===== src/rtl/key_pkg.sv =====
// key_pkg: channel FSM state type and counter width helper shared by the debounce array
package key_pkg;
  typedef enum logic [1:0] {RELEASED, PRESS_CHK, PRESSED, RELEASE_CHK} key_state_t;
  function automatic int cnt_w(input int n);
    return n > 1 ? $clog2(n) : 1;
  endfunction
endpackage


===== src/rtl/key_debounce_array_if.sv =====
// key_debounce_array_if: raw keys in; debounced levels, press/release/repeat pulses and merged key events out
interface key_debounce_array_if #(parameter int N_KEYS = 3);
  localparam int CODE_W = N_KEYS > 1 ? $clog2(N_KEYS) : 1;
  logic [N_KEYS-1:0] key_raw;
  logic [N_KEYS-1:0] key_level;
  logic [N_KEYS-1:0] key_press;
  logic [N_KEYS-1:0] key_release;
  logic [N_KEYS-1:0] key_repeat;
  logic evt_valid;
  logic [CODE_W-1:0] evt_code;
  logic evt_repeat;
  logic evt_multi;
  modport master (
    output key_raw,
    input key_level, key_press, key_release, key_repeat, evt_valid, evt_code, evt_repeat, evt_multi
  );
  modport slave (
    input key_raw,
    output key_level, key_press, key_release, key_repeat, evt_valid, evt_code, evt_repeat, evt_multi
  );
endinterface


===== src/rtl/debounce_channel.sv =====
// debounce_channel: one key - 2-flop synchroniser, stability/hold counters, debounced level and press/release/repeat pulses
module debounce_channel
  import key_pkg::*;
#(
  parameter int STABLE_CYCLES = 4,
  parameter int HOLD_CYCLES = 50,
  parameter int REPEAT_CYCLES = 20,
  parameter bit REPEAT_EN = 1'b1
) (
  input logic clk,
  input logic rst,
  input logic raw,
  output logic level,
  output logic press_pls,
  output logic release_pls,
  output logic repeat_pls
);
  localparam int SW = cnt_w(STABLE_CYCLES);
  localparam int HW = cnt_w(HOLD_CYCLES);
  localparam logic [SW-1:0] STAB_LAST = SW'(STABLE_CYCLES - 1);
  localparam logic [HW-1:0] HOLD_LAST = HW'(HOLD_CYCLES - 1);
  localparam logic [HW-1:0] HOLD_RELOAD = HW'(HOLD_CYCLES - REPEAT_CYCLES);
  key_state_t state, state_nx;
  logic sync1, sync2;
  logic [SW-1:0] stab_cnt, stab_nx;
  logic [HW-1:0] hold_cnt, hold_nx;
  logic level_nx, press_nx, release_nx, repeat_nx;
  always_ff @(posedge clk or posedge rst)
    if (rst) begin
      sync1 <= 1'b0;
      sync2 <= 1'b0;
      state <= RELEASED;
      stab_cnt <= '0;
      hold_cnt <= '0;
      level <= 1'b0;
      press_pls <= 1'b0;
      release_pls <= 1'b0;
      repeat_pls <= 1'b0;
    end else begin
      sync1 <= raw;
      sync2 <= sync1;
      state <= state_nx;
      stab_cnt <= stab_nx;
      hold_cnt <= hold_nx;
      level <= level_nx;
      press_pls <= press_nx;
      release_pls <= release_nx;
      repeat_pls <= repeat_nx;
    end
  always_comb begin
    state_nx = state;
    stab_nx = stab_cnt;
    hold_nx = hold_cnt;
    level_nx = level;
    press_nx = 1'b0;
    release_nx = 1'b0;
    repeat_nx = 1'b0;
    case (state)
      RELEASED:
        if (sync2) begin
          state_nx = PRESS_CHK;
          stab_nx = SW'(1);
        end
      PRESS_CHK:
        if (!sync2) begin
          state_nx = RELEASED;
          stab_nx = '0;
        end else if (stab_cnt == STAB_LAST) begin
          state_nx = PRESSED;
          stab_nx = '0;
          hold_nx = '0;
          level_nx = 1'b1;
          press_nx = 1'b1;
        end else stab_nx = stab_cnt + 1'b1;
      PRESSED:
        if (!sync2) begin
          state_nx = RELEASE_CHK;
          stab_nx = SW'(1);
        end else if (REPEAT_EN) begin
          hold_nx = hold_cnt == HOLD_LAST ? HOLD_RELOAD : hold_cnt + 1'b1;
          repeat_nx = hold_cnt == HOLD_LAST;
        end
      RELEASE_CHK:
        if (sync2) begin
          state_nx = PRESSED;
          stab_nx = '0;
        end else if (stab_cnt == STAB_LAST) begin
          state_nx = RELEASED;
          stab_nx = '0;
          level_nx = 1'b0;
          release_nx = 1'b1;
        end else stab_nx = stab_cnt + 1'b1;
      default: state_nx = RELEASED;
    endcase
  end
endmodule


===== src/rtl/key_debounce_array.sv =====
// key_debounce_array: N_KEYS debounce channels plus a registered priority encoder merging press/repeat pulses into key events
module key_debounce_array
  import key_pkg::*;
#(
  parameter int N_KEYS = 3,
  parameter int STABLE_CYCLES = 4,
  parameter int HOLD_CYCLES = 50,
  parameter int REPEAT_CYCLES = 20,
  parameter bit REPEAT_EN = 1'b1
) (
  input logic sys_clk,
  input logic sys_rst,
  key_debounce_array_if.slave bus
);
  localparam int CODE_W = N_KEYS > 1 ? $clog2(N_KEYS) : 1;
  logic [N_KEYS-1:0] level, press, rel, rep, hit;
  logic [CODE_W-1:0] code_nx, evt_code;
  logic [4:0] cnt;
  logic evt_valid, evt_repeat, evt_multi;
  genvar i;
  for (i = 0; i < N_KEYS; i++) begin : g_ch
    debounce_channel #(
      .STABLE_CYCLES(STABLE_CYCLES),
      .HOLD_CYCLES(HOLD_CYCLES),
      .REPEAT_CYCLES(REPEAT_CYCLES),
      .REPEAT_EN(REPEAT_EN)
    ) u_ch (
      .clk(sys_clk),
      .rst(sys_rst),
      .raw(bus.key_raw[i]),
      .level(level[i]),
      .press_pls(press[i]),
      .release_pls(rel[i]),
      .repeat_pls(rep[i])
    );
  end
  assign hit = press | rep;
  always_comb begin
    code_nx = '0;
    cnt = '0;
    for (int k = N_KEYS - 1; k >= 0; k--) begin
      code_nx = (|press ? press[k] : rep[k]) ? CODE_W'(k) : code_nx;
      cnt = cnt + 5'(hit[k]);
    end
  end
  always_ff @(posedge sys_clk or posedge sys_rst)
    if (sys_rst) begin
      evt_valid <= 1'b0;
      evt_code <= '0;
      evt_repeat <= 1'b0;
      evt_multi <= 1'b0;
    end else begin
      evt_valid <= |hit;
      evt_code <= code_nx;
      evt_repeat <= ~|press & |rep;
      evt_multi <= cnt > 5'd1;
    end
  assign bus.key_level = level;
  assign bus.key_press = press;
  assign bus.key_release = rel;
  assign bus.key_repeat = rep;
  assign bus.evt_valid = evt_valid;
  assign bus.evt_code = evt_code;
  assign bus.evt_repeat = evt_repeat;
  assign bus.evt_multi = evt_multi;
endmodule

===== src/flat_wrapper.sv =====
// flat-port wrapper written by rule: the top's interface ports become plain ports
module key_debounce_array_flat import key_pkg::*;
#(
  parameter int N_KEYS = 3,
  parameter int STABLE_CYCLES = 4,
  parameter int HOLD_CYCLES = 50,
  parameter int REPEAT_CYCLES = 20,
  parameter bit REPEAT_EN = 1'b1
)
  (sys_clk, sys_rst, bus_key_raw, bus_key_level, bus_key_press, bus_key_release, bus_key_repeat, bus_evt_valid, bus_evt_code, bus_evt_repeat, bus_evt_multi);
  key_debounce_array_if #(.N_KEYS(N_KEYS)) bus_i ();
  input logic sys_clk;
  input logic sys_rst;
  input wire logic [$bits(bus_i.key_raw)-1:0] bus_key_raw;
  output wire logic [$bits(bus_i.key_level)-1:0] bus_key_level;
  output wire logic [$bits(bus_i.key_press)-1:0] bus_key_press;
  output wire logic [$bits(bus_i.key_release)-1:0] bus_key_release;
  output wire logic [$bits(bus_i.key_repeat)-1:0] bus_key_repeat;
  output wire logic [$bits(bus_i.evt_valid)-1:0] bus_evt_valid;
  output wire logic [$bits(bus_i.evt_code)-1:0] bus_evt_code;
  output wire logic [$bits(bus_i.evt_repeat)-1:0] bus_evt_repeat;
  output wire logic [$bits(bus_i.evt_multi)-1:0] bus_evt_multi;
  assign bus_i.key_raw = bus_key_raw;
  assign bus_key_level = bus_i.key_level;
  assign bus_key_press = bus_i.key_press;
  assign bus_key_release = bus_i.key_release;
  assign bus_key_repeat = bus_i.key_repeat;
  assign bus_evt_valid = bus_i.evt_valid;
  assign bus_evt_code = bus_i.evt_code;
  assign bus_evt_repeat = bus_i.evt_repeat;
  assign bus_evt_multi = bus_i.evt_multi;
  key_debounce_array #(.N_KEYS(N_KEYS), .STABLE_CYCLES(STABLE_CYCLES), .HOLD_CYCLES(HOLD_CYCLES), .REPEAT_CYCLES(REPEAT_CYCLES), .REPEAT_EN(REPEAT_EN)) u_core (.sys_clk(sys_clk), .sys_rst(sys_rst), .bus(bus_i));
endmodule

===== config.mk =====
export PLATFORM = ihp-sg13g2
export DESIGN_NAME = key_debounce_array_flat
export DESIGN_NICKNAME = d
export VERILOG_FILES = /design/src/rtl/key_pkg.sv /design/src/rtl/key_debounce_array_if.sv /design/src/rtl/debounce_channel.sv /design/src/rtl/key_debounce_array.sv /design/src/flat_wrapper.sv
export SDC_FILE = /design/constraint.sdc
export NUM_CORES = 1
export LEC_CHECK = 0
export BUFFER_PORTS_ARGS = -buffer_cell sg13g2_buf_2
export CORE_MARGIN = 24
export CORE_UTILIZATION = 58
export CTS_CLUSTER_SIZE = 6
export DETAILED_ROUTE_END_ITERATION = 8
export GPL_TIMING_DRIVEN = 1
export HOLD_SLACK_MARGIN = 0.02
export PLACE_DENSITY = 0.81
export SLEW_MARGIN = 25
export SYNTH_ARGS = -nofsm -noshare
export SYNTH_HDL_FRONTEND = slang
export SYNTH_HIERARCHICAL = 1
export SYNTH_SLANG_ARGS = --single-unit

===== constraint.sdc =====
create_clock -name sys_clk -period 1.14 [get_ports sys_clk]
set_input_delay 0.171 -clock sys_clk [delete_from_list [all_inputs] [get_ports sys_clk]]
set_output_delay 0.171 -clock sys_clk [all_outputs]
set_load 0.01 [all_outputs]

==> metrics.cfg, run 1 <==
[power_and_ir_drop]
cellInternalPower_mw = 3.68
pwr_cell_area_nw_per_um2 = 965
power.static_leakage_nw = 176
seq_power_share = 0.684
power.clock.fraction = 0.142
power.switching_fraction = 0.225
vdd.ir_drop.worst_v = 0.0102
p_sw_mw = 1.07
combinationalPowerShare = 0.173

[floorplan]
well_tap_count = 0
die-area_um2 = 18500
start_util = 0.617
die-height_um = 136
fp.dieW_um = 136
design.core.area_um2 = 7300
cell_rows = 22
num_io_pins = 22

[cts]
htree_num_levels = 3
clock-sinks = 53
tritoncts = built
clk_pin_slew_ns = 0.05
insertion_delay_ns = 0.23
number_of_buffers_added_for_setup_after_cts = 0
post_cts_sizing_count = 0
cts_root_buffer = buf_4
clock_tree.buffer_depth = 2
cts.hold.buffers_added = 3
num_cts_buffers = 9

[placement]
io_buffers = 21
place.gp.congestion = 0.478
post-place-cells = 283
dp_hpwl_um = 4760
placed_cell_area_um2 = 4730

[timing]
setup_viol = 0
skew_ns = 0.00393
headroom_to_the_max_slew_limit = 0.868
period_share = 0.882
final_period_minus_worst_setup_slack_ns = 1.01
finalSetupTns_ns = 0
finalHoldViolCount = 0
max_slew.worst_pin.slew_ns = 0.330
fin_worst_hold_slack_ns = 0.183
maxSlewViolCount = 0
rsz0062_at_grt = no
number_of_max_fanout_violations_in_the_final_report = 0
timing.fmax_ghz = 0.994

[yosys]
synth_largest_type_area_fraction = 0.576
postSynthCellCount = 253
flop_and_latch_count_out_of_synthesis = 53
synth.area.top_cells = dfrbpq_1 58%, o21ai_1 5.4%, nor2_1 3.2%
number_of_warnings_issued_by_yosys = 7
yosysMostFrequentCell = dfrbpq_1
synth_fp_nets = 258
synth.cells.most_frequent = 53 x dfrbpq_1, 27 x o21ai_1, 22 x inv_1
post_synth_instance_area_um2 = 4510
synthesized_area_per_cell_um2 = 17.8
yosys_most_used_dff = dfrbpq_1
synth-seq-area-share = 0.576
synth.largest_area_cell = dfrbpq_1
synth.lib_cells_used.distinct = 31

[drt]
drt_wl_total_um = 6380
dr_wl_metal3_um = 2750
routed_wire_length_per_instance_um = 21.4
drt.antenna.violating_nets = 0
post-route-drc-count = 0
overall_via_count_from_detail_route = 1839
detailedRoute.firstIterationViolations = 78
vias_per_cell = 6.17
drt-metal2-wl_um = 3480
drt_first_pass_iters = 4
sum_of_metal4_wire_segment_lengths_after_detailed_routing_um = 161

[worst_setup_path]
path_delay_family = simple AND/OR/NAND/NOR gates
cp-start-kind = register
crit_path_top_delay_cell = nand3b_1
timing_worst_setup_path_type = reg2reg
worstPathCellList = buf_1 > nand3b_1 > nor4_1 > nand2b_1
end_kind = register
worstPathRequired_ns = 1.26
cp_data_arrival_time_ns = 1.12
reg2reg_slack_ns = 0.13
critical_path_s_largest_stage_delay_ns = 0.25
critical_path.n_buffers_inverters = 1
timing.critical_path.fanout_max = 7

[cells_and_area]
final_net_count = 302
num_antenna_cells = 0
finalCoreUtilization = 0.674
layout-drive-gt1-share = 0.131
fin_area_um2 = 4930
final_cell_count_no_fill = 298
syn2layout_area_growth_pct = 9.21

[run_status]
run_status = finished, final reports clean

[hold_path]
hp-class = in2async

[run]
max-cap-violations = 0

[global_route]
groute.usage.overall = 0.0505
grt_first_pass_wirelength_um = 10600
globalRoute.totalOverflow = 0
largest_net_degree_at_the_start_of_global_routing = 9
antenna_violations_before_repair = 0
first_global_vias = 1821

[area by class of cell]
class                      count  area [µm²]
sequential                    53        2600
inverter                      22         120
multi-input combinational    172        1710
clock buffer                   9         131
fill                         343        2380
timing repair buffer          39         350
clock inverter                 3        16.3
[power groups by stage]
stage / Combinational (mW) / Sequential [mW] / Clock, mW
after global placement: 0.789 / 3.27 / 0
after global routing: 0.936 / 3.29 / 0.768
after detailed placement: 0.816 / 3.29 / 0
final: 0.824 / 3.25 / 0.677
after CTS: 0.829 / 3.25 / 0.697
after floorplan: 0.680 / 3.22 / 0
[cell usage in the layout (no fill, tap or decap), types with 8 or more instances in the layout]
master / n
o21ai_1: 27
buf_2: 22
buf_4: 9
nand2b_1: 12
nor2b_1: 13
buf_1: 14
a22oi_1: 8
nand2_1: 11
nand3_1: 12
dfrbpq_1: 53
inv_1: 25
nor2_1: 20
a21oi_1: 11
[path summary, 6_finish.rpt]
check / start / endpoint / depth (start not counted)
max in group asynchronous: sys_rst / u_core/g_ch[0].u_ch/stab_cnt[0]$_DFFE_PP0P_ / 3
worst min-delay path: sys_rst / u_core/g_ch[2].u_ch/state[0]$_DFFE_PP0P_ / 2
min in group sys_clk: u_core/g_ch[0].u_ch/sync1$_DFF_PP0_ / u_core/g_ch[0].u_ch/sync2$_DFF_PP0_ / 0
worst max register to register: u_core/g_ch[1].u_ch/state[0]$_DFFE_PP0P_ / u_core/g_ch[1].u_ch/hold_cnt[5]$_DFFE_PP0P_ / 4
worst max-delay path: u_core/g_ch[1].u_ch/state[0]$_DFFE_PP0P_ / u_core/g_ch[1].u_ch/hold_cnt[5]$_DFFE_PP0P_ / 4
worst min register to register: u_core/g_ch[0].u_ch/sync1$_DFF_PP0_ / u_core/g_ch[0].u_ch/sync2$_DFF_PP0_ / 0
[sequential cells by signal, summed over array words and instances, names as in the netlist, 2 cells and up]
register,count
u_core/g_ch.u_ch/sync2,3
u_core/g_ch.u_ch/hold_cnt,18
u_core/g_ch.u_ch/sync1,3
u_core/g_ch.u_ch/press_pls,3
u_core/g_ch.u_ch/repeat_pls,3
u_core/g_ch.u_ch/level,3
u_core/bus.evt_code,2
u_core/g_ch.u_ch/release_pls,3
u_core/g_ch.u_ch/stab_cnt,6
u_core/g_ch.u_ch/state,6
[worst reg2reg max path, stage delays in order (launching register included)]
cell	delay (ns)
dfrbpq_1	0.22
buf_1	0.11
nand3b_1	0.25
nor4_1	0.22
nand2b_1	0.10
[routing by layer]
layer	track usage	vias up	share of wire
Metal1	-	995	-
Metal2	0.130	800	0.54
Metal3	0.0782	44	0.43
Metal4	0	0	0.025
Metal5	0	-	0
[stage by stage]
step,setup slack [ns],power (mW)
global route,0.0498,4.99
floorplan,0.186,3.90
detailed placement,0.165,4.10
finish,0.134,4.76
CTS,0.148,4.78
global placement,0.211,4.06
[kinds of logic after synthesis]
| family | after synthesis | share of synthesized area |
|---|---|---|
| buffers and inverters | 28 | 0.0447 |
| XOR/XNOR | 7 | 0.0225 |
| multiplexers | 5 | 0.0201 |
| flip-flops | 53 | 0.576 |
| AO/OA/AOI/OAI | 50 | 0.107 |
| AND/OR/NAND/NOR | 110 | 0.230 |
Power figures use the tool's default switching activity.
==> run 2, diff against run 1 <==
Settings changed: CAP_MARGIN set to 5, SYNTH_HIERARCHICAL 1 to not set.
==> run 2 against run 1 <==
Combinational power rose by 2%; core utilization is 0.29 points lower; non-clock buffer count is 5 higher; fmax rose by 1.7%; clock skew rose by 0.00068 ns; sequential power hardly changed; critical path type unchanged.
==> metrics.cfg, run 2 <==
[power_and_ir_drop]
vdd.ir_drop.worst_v = 0.00641  ; -37%
power.clock.fraction = 0.142  ; about the same
power.switching_fraction = 0.228  ; +0.00239
power.static_leakage_nw = 174  ; -0.97%
p_sw_mw = 1.08  ; +0.85%
combinationalPowerShare = 0.177  ; +0.004
cellInternalPower_mw = 3.66  ; -0.51%
pwr_cell_area_nw_per_um2 = 962  ; -0.31%
seq_power_share = 0.681  ; -0.003

[worst_setup_path]
rr_worst_depth = 4  ; unchanged
crit_path_top_delay_cell = dfrbpq_1
worstPathCellList = and3_1 > a22oi_1 > or2_1 > mux2_1
number_of_cells_on_the_critical_path = 4  ; unchanged
timing.critical_path.fanout_max = 6  ; -1
cp-start-kind = register
critical_path.n_buffers_inverters = 0  ; -1
critical_path_s_largest_stage_delay_ns = 0.24  ; about the same
cp_data_arrival_time_ns = 1.10  ; -0.02 ns
timing_worst_setup_path_type = reg2reg
worstPathRequired_ns = 1.26  ; about the same
path_delay_family = simple AND/OR/NAND/NOR gates
end_kind = register

[floorplan]
num_io_pins = 22  ; unchanged
die-height_um = 137  ; +0.31%
start_util = 0.620  ; +0.00257
well_tap_count = 0  ; unchanged
die-area_um2 = 18700  ; +0.62%
fp.dieW_um = 137  ; +0.31%
cell_rows = 22  ; unchanged
design.core.area_um2 = 7340  ; +0.55%

[global_route]
largest_net_degree_at_the_start_of_global_routing = 9  ; unchanged
grt_first_pass_wirelength_um = 11000  ; +4.2%
globalRoute.totalOverflow = 0  ; unchanged
groute.usage.overall = 0.0528  ; +0.00223
antenna_violations_before_repair = 0  ; unchanged
first_global_vias = 1860  ; +2.1%

[timing]
setup_viol = 0  ; unchanged
maxSlewViolCount = 0  ; unchanged
final_period_minus_worst_setup_slack_ns = 0.989  ; -0.0169 ns
number_of_max_fanout_violations_in_the_final_report = 0  ; unchanged
skew_ns = 0.00461  ; +0.000684 ns
timing.fmax_ghz = 1.01  ; +1.7%
finalSetupTns_ns = 0  ; unchanged
final.setup.worst_slack_ns = 0.151  ; +0.0169 ns
max_slew.worst_pin.slew_ns = 0.363  ; +0.0331 ns
finalHoldViolCount = 0  ; unchanged
rsz0062_at_grt = no
headroom_to_the_max_slew_limit = 0.855  ; -0.0132
period_share = 0.868  ; -0.0148

[drt]
routed_wire_length_per_instance_um = 22.5  ; +5.2%
drt_wl_total_um = 6710  ; +5.2%
overall_via_count_from_detail_route = 1949  ; +6.0%
detailedRoute.firstIterationViolations = 173  ; +120%
vias_per_cell = 6.54  ; +6.0%
drt-metal2-wl_um = 3530  ; +1.5%
dr_wl_metal3_um = 2950  ; +7.4%
drt.antenna.violating_nets = 0  ; unchanged
drt_first_pass_iters = 4  ; unchanged
sum_of_metal4_wire_segment_lengths_after_detailed_routing_um = 210  ; +30%
post-route-drc-count = 0  ; unchanged

[cts]
htree_num_levels = 3  ; unchanged
num_cts_buffers = 9  ; unchanged
clock_tree.buffer_depth = 2  ; unchanged
clock-sinks = 53  ; unchanged
insertion_delay_ns = 0.23  ; about the same
cts_root_buffer = buf_4
number_of_buffers_added_for_setup_after_cts = 0  ; unchanged
clk_pin_slew_ns = 0.05  ; about the same
tritoncts = built

[cells_and_area]
final_cell_mix = 53 x dfrbpq_1, 30 x o21ai_1, 26 x buf_2, 21 x nor2_1, 19 x nor2b_1
reg.largest.list = u_core.g_ch.u_ch.hold_cnt (18), u_core.g_ch.u_ch.stab_cnt (6), u_core.g_ch.u_ch.state (6)
largest_register = u_core.g_ch.u_ch.hold_cnt
num_antenna_cells = 0  ; unchanged
final_net_count = 302  ; unchanged
largest_reg_flops = 18  ; unchanged
syn2layout_area_growth_pct = 8.29
layout-drive-gt1-share = 0.124  ; -0.00671
mostFrequentLayoutCell = dfrbpq_1

[yosys]
yosysMostFrequentCell = dfrbpq_1
postSynthCellCount = 263  ; +4.0%
flop_and_latch_count_out_of_synthesis = 53  ; unchanged
synth.largest_area_cell = dfrbpq_1
synth_fp_nets = 268  ; +3.9%
synth_largest_type_area_fraction = 0.570  ; -0.00551
synth.area.top_cells = dfrbpq_1 57%, o21ai_1 6.0%, nor2b_1 3.8%
synth.lib_cells_used.distinct = 27  ; -13%
number_of_warnings_issued_by_yosys = 1  ; -6
synth-seq-area-share = 0.570  ; -0.00551
synthesized_area_per_cell_um2 = 17.3  ; -2.9%
yosys_most_used_dff = dfrbpq_1
synth.cells.most_frequent = 53 x dfrbpq_1, 30 x o21ai_1, 21 x nor2_1
post_synth_instance_area_um2 = 4550  ; +0.97%

[placement]
io_buffers = 21  ; unchanged
dp_hpwl_um = 4930  ; +3.7%
place.gp.congestion = 0.486  ; +1.6%
preCtsSetupSlack_ns = 0.160  ; -0.00461 ns

[run_status]
run_status = finished, final reports clean

[run]
max-cap-violations = 0  ; unchanged

[hold_path]
hp-class = in2async

-- run 2: cell count changes in the layout (fill, tap and decap cells not counted), sizes merged, moves of 2 or more --
| cell | previous run | this run |
|---|---|---|
| inv | 25 | 14 |
| nor2b | 13 | 19 |
| buf | 45 | 50 |
| nand4 | 2 | 5 |
| nor2 | 24 | 21 |
| o21ai | 27 | 30 |
| a21oi | 11 | 13 |
| a22oi | 8 | 6 |
| nor4 | 7 | 5 |
-- run 2: logic make-up (layout without fill, tap and decap cells) --
logic type | count (synthesis) | count (layout) | synth area share
compound gates | 54 | 54 | 0.114
xor+xnor | 5 | 5 | 0.0159
buf+inv | 32 | 67 | 0.0494
flops | 53 | 53 | 0.570
mux | 5 | 5 | 0.0203
simple gates | 114 | 114 | 0.230
-- run 2: path summary, 6_finish.rpt --
check | end | slack [ns] | from
hold reg to reg | u_core.g_ch[2].u_ch.sync2$_DFF_PP0_ | 0.20 | u_core.g_ch[2].u_ch.sync1$_DFF_PP0_
hold / removal | u_core.g_ch[2].u_ch.hold_cnt[5]$_DFFE_PP0P_ | 0.20 | sys_rst
setup reg to reg | u_core.g_ch[0].u_ch.hold_cnt[4]$_DFFE_PP0P_ | 0.15 | u_core.g_ch[0].u_ch.state[0]$_DFFE_PP0P_
min in group sys_clk | u_core.g_ch[2].u_ch.sync2$_DFF_PP0_ | 0.20 | u_core.g_ch[2].u_ch.sync1$_DFF_PP0_
max in group asynchronous | u_core.g_ch[0].u_ch.state[0]$_DFFE_PP0P_ | 0.59 | sys_rst
setup / recovery | u_core.g_ch[0].u_ch.hold_cnt[4]$_DFFE_PP0P_ | 0.15 | u_core.g_ch[0].u_ch.state[0]$_DFFE_PP0P_
-- run 2: per-layer routing --
layer | GRT usage | part of all wire | vias to the layer above
Metal3 | 0.0805 | 0.44 | 41
Metal2 | 0.137 | 0.53 | 898
Metal5 | 0 | 0.0039 | -
Metal1 | - | - | 1008
Metal4 | 0 | 0.031 | 2
-- run 2: power groups by stage --
stage	registers [mW]	clock network (mW)	logic, mW
2_1_floorplan	3.15	0	0.724
3_3_place_gp	3.25	0	0.794
3_5_place_dp	3.26	0	0.821
4_1_cts	3.23	0.703	0.834
5_1_grt	3.27	0.773	0.939
6_report	3.23	0.676	0.838
-- run 2: what timing repair did --
item	4_1_cts	5_1_grt
hold buffers	3	0
resized for setup	0	0
endpoints found under the hold margin	3	0
-- run 2: cell type report --
type / count / area [µm²]
flip-flops and latches: 53 / 2600
fillers: 371 / 2410
multi-input cells: 178 / 1730
repair buffers: 44 / 394
clock buffers: 9 / 131
inverters: 11 / 61.7
clock inverters: 3 / 16.3
-- run 2: worst register-to-register path: stages, from the launching register on --
cell	delay (ns)
dfrbpq_1	0.24
and3_1	0.21
a22oi_1	0.18
or2_1	0.15
mux2_1	0.11
-- run 2: stage by stage --
stage / util / cell area [µm²] / std cells / total power, mW / hold slack [ns]
finish: 0.671 / 4930 / 298 / 4.75 / 0.196
global route: 0.671 / 4930 / 298 / 4.98 / 0.171
CTS: 0.671 / 4930 / 298 / 4.77 / 0.184
detailed placement: 0.645 / 4740 / 283 / 4.08 / 0.185
global placement: 0.645 / 4740 / 283 / 4.04 / 0.184
floorplan: - / 4560 / 263 / 3.88 / 0.184
==> run 3, diff against run 2 <==
Settings changed: CAP_MARGIN 5 to 25, CORE_MARGIN 24 to 20, CORE_UTILIZATION 58 to 60, CTS_BUF_LIST set to sg13g2_buf_2, PLACE_DENSITY 0.81 to 0.83.
==> run 3 against run 2 <==
Clock skew grew 0.0046 ns; hold slack worse by 0.034 ns; die area fell by 13%; combinational power fell by 1%; final area shrank 0.77%; non-clock buffer count increased by 1; sequential cell count stayed put; worst setup slack lost 0.063 ns; wire length fell by 4.4%; critical path depth down 1; first-iteration DRC count is 43% lower; critical path type unchanged.
==> metrics.cfg, run 3 (same netlist as run 2, synthesis figures left out) <==
[drt]
vias_per_cell = 6.30  ; -3.7%
detailedRoute.firstIterationViolations = 98  ; -43%
drt.antenna.violating_nets = 0  ; unchanged
drt_first_pass_iters = 4  ; unchanged
drt_wl_total_um = 6420  ; -4.4%
routed_wire_length_per_instance_um = 21.5  ; -4.7%
post-route-drc-count = 0  ; unchanged
overall_via_count_from_detail_route = 1884  ; -3.3%

[timing]
finalHoldViolCount = 0  ; unchanged
skew_ns = 0.00925  ; +0.00464 ns
timing.fmax_ghz = 0.950  ; -6.0%
rsz0062_at_grt = no
number_of_max_fanout_violations_in_the_final_report = 0  ; unchanged
max_slew.worst_pin.slew_ns = 0.319  ; -0.0440 ns
final.setup.worst_slack_ns = 0.0875  ; -0.0634 ns
period_share = 0.923  ; +0.0556
maxSlewViolCount = 0  ; unchanged
fin_worst_hold_slack_ns = 0.162  ; -0.0337 ns
setup_viol = 0  ; unchanged
final_period_minus_worst_setup_slack_ns = 1.05  ; +0.0634 ns
headroom_to_the_max_slew_limit = 0.873  ; +0.0176
finalSetupTns_ns = 0  ; unchanged

[worst_setup_path]
critical_path.n_buffers_inverters = 0  ; unchanged
path_delay_family = flip-flops
crit_path_top_delay_cell = dfrbpq_1
worstPathCellList = nand4_1 > o21ai_1 > mux2_2
critical_path_s_largest_stage_delay_ns = 0.27  ; +0.03 ns
end_kind = register
worstPathRequired_ns = 1.29  ; +0.03 ns
cp-start-kind = register
timing.critical_path.fanout_max = 7  ; +1
cp_data_arrival_time_ns = 1.21  ; +0.11 ns
timing_worst_setup_path_type = reg2reg

[cells_and_area]
largest_register = u_core.g_ch.u_ch.hold_cnt
final_cell_mix = 53 x dfrbpq_1, 33 x buf_2, 30 x o21ai_1, 21 x nor2_1, 19 x nor2b_1
mostFrequentLayoutCell = dfrbpq_1
largest_reg_flops = 18  ; unchanged
layout-drive-gt1-share = 0.120  ; -0.00376
final_net_count = 303  ; +0.33%
fillCellCount = 351  ; -5.4%
num_antenna_cells = 0  ; unchanged
reg.largest.list = u_core.g_ch.u_ch.hold_cnt (18), u_core.g_ch.u_ch.stab_cnt (6), u_core.g_ch.u_ch.state (6)
fin_area_um2 = 4890  ; -0.77%
syn2layout_area_growth_pct = 7.45

[global_route]
first_global_vias = 1863  ; +0.16%
groute.usage.overall = 0.0582  ; +0.00547
grt_first_pass_wirelength_um = 10600  ; -3.2%
largest_net_degree_at_the_start_of_global_routing = 9  ; unchanged
globalRoute.totalOverflow = 0  ; unchanged
antenna_violations_before_repair = 0  ; unchanged

[cts]
clock_tree.buffer_depth = 2  ; unchanged
clock-sinks = 53  ; unchanged
tritoncts = built
htree_num_levels = 3  ; unchanged
insertion_delay_ns = 0.26  ; +0.03 ns
num_cts_buffers = 9  ; unchanged
cts_root_buffer = buf_2
clk_pin_slew_ns = 0.08  ; +0.03 ns
number_of_buffers_added_for_setup_after_cts = 0  ; unchanged

[floorplan]
fp.dieW_um = 127  ; -6.9%
die-height_um = 127  ; -6.9%
start_util = 0.630  ; +0.0103
well_tap_count = 0  ; unchanged
cell_rows = 22  ; unchanged
design.core.area_um2 = 7220  ; -1.6%
num_io_pins = 22  ; unchanged
die-area_um2 = 16200  ; -13%

[run]
max-cap-violations = 0  ; unchanged

[placement]
placed_cell_area_um2 = 4750  ; +0.23%
place.gp.congestion = 0.474  ; -2.5%
io_buffers = 21  ; unchanged
dp_hpwl_um = 4860  ; -1.5%
preCtsSetupSlack_ns = 0.136  ; -0.0244 ns

[power_and_ir_drop]
pwr_cell_area_nw_per_um2 = 935  ; -2.8%
power.static_leakage_nw = 171  ; -1.6%
vdd.ir_drop.worst_v = 0.00511  ; -20%

[run_status]
run_status = finished, final reports clean

[hold_path]
hp-class = in2async

==> run 3: cell types whose count changed in the layout (fill, tap and decap cells not counted) <==
cell / change
buf_1: +2
buf_2: +7
buf_4: -8
==> run 3: cell type report <==
class	count	area, µm²	share of cell area
Timing Repair Buffer	45	405	0.0827
Clock inverter	3	16.3	0.00334
Clock buffer	9	81.6	0.0167
Inverter	11	61.7	0.0126
Multi-Input combinational cell	178	1730	0.354
Sequential cell	53	2600	0.531
==> run 3: worst paths after layout <==
kind | startpoint | slack (ns) | cells after the start | to
min reg2reg | u_core.g_ch[0].u_ch.sync1$_DFF_PP0_ | 0.20 | 0 | u_core.g_ch[0].u_ch.sync2$_DFF_PP0_
min | sys_rst | 0.16 | 2 | u_core.g_ch[2].u_ch.release_pls$_DFF_PP0_
max reg2reg | u_core.g_ch[1].u_ch.sync2$_DFF_PP0_ | 0.09 | 3 | u_core.g_ch[1].u_ch.hold_cnt[0]$_DFFE_PP0P_
max | u_core.g_ch[1].u_ch.sync2$_DFF_PP0_ | 0.09 | 3 | u_core.g_ch[1].u_ch.hold_cnt[0]$_DFFE_PP0P_
min in group sys_clk | u_core.g_ch[0].u_ch.sync1$_DFF_PP0_ | 0.20 | 0 | u_core.g_ch[0].u_ch.sync2$_DFF_PP0_
max in group asynchronous | sys_rst | 0.65 | 4 | u_core.g_ch[0].u_ch.state[0]$_DFFE_PP0P_
==> run 3: stage by stage <==
step,instances,utilization,total power [mW]
after CTS,299,0.677,4.60
after global placement,284,0.657,4.04
after global routing,299,0.677,4.79
after detailed placement,284,0.657,4.09
after floorplan,263,-,3.88
final,299,0.677,4.58
==> run 3: power by group <==
group,switching [mW],total (mW),internal (mW)
sequential,0.277,3.22,2.94
combinational,0.421,0.830,0.409
clock,0.364,0.529,0.165
total,1.06,4.58,3.51
==> run 3: worst register-to-register path, stage delays in order, from the launching register on <==
cell and delay [ns]:
dfrbpq_1 0.27, nand4_1 0.18, o21ai_1 0.26, mux2_2 0.23
==> run 3: timing repair <==
action,CTS,global route
hold buffers,3,0
hold endpoints to repair,3,0
resized for setup,0,0
==> run 3: metal layers <==
layer | global-route usage | vias up | wire [µm] | share of wire
Metal4 | 0 | 0 | 230 | 0.036
Metal2 | 0.162 | 819 | 3560 | 0.55
Metal3 | 0.0811 | 49 | 2630 | 0.41
Metal1 | - | 1016 | - | -
Metal5 | 0 | - | 0 | 0
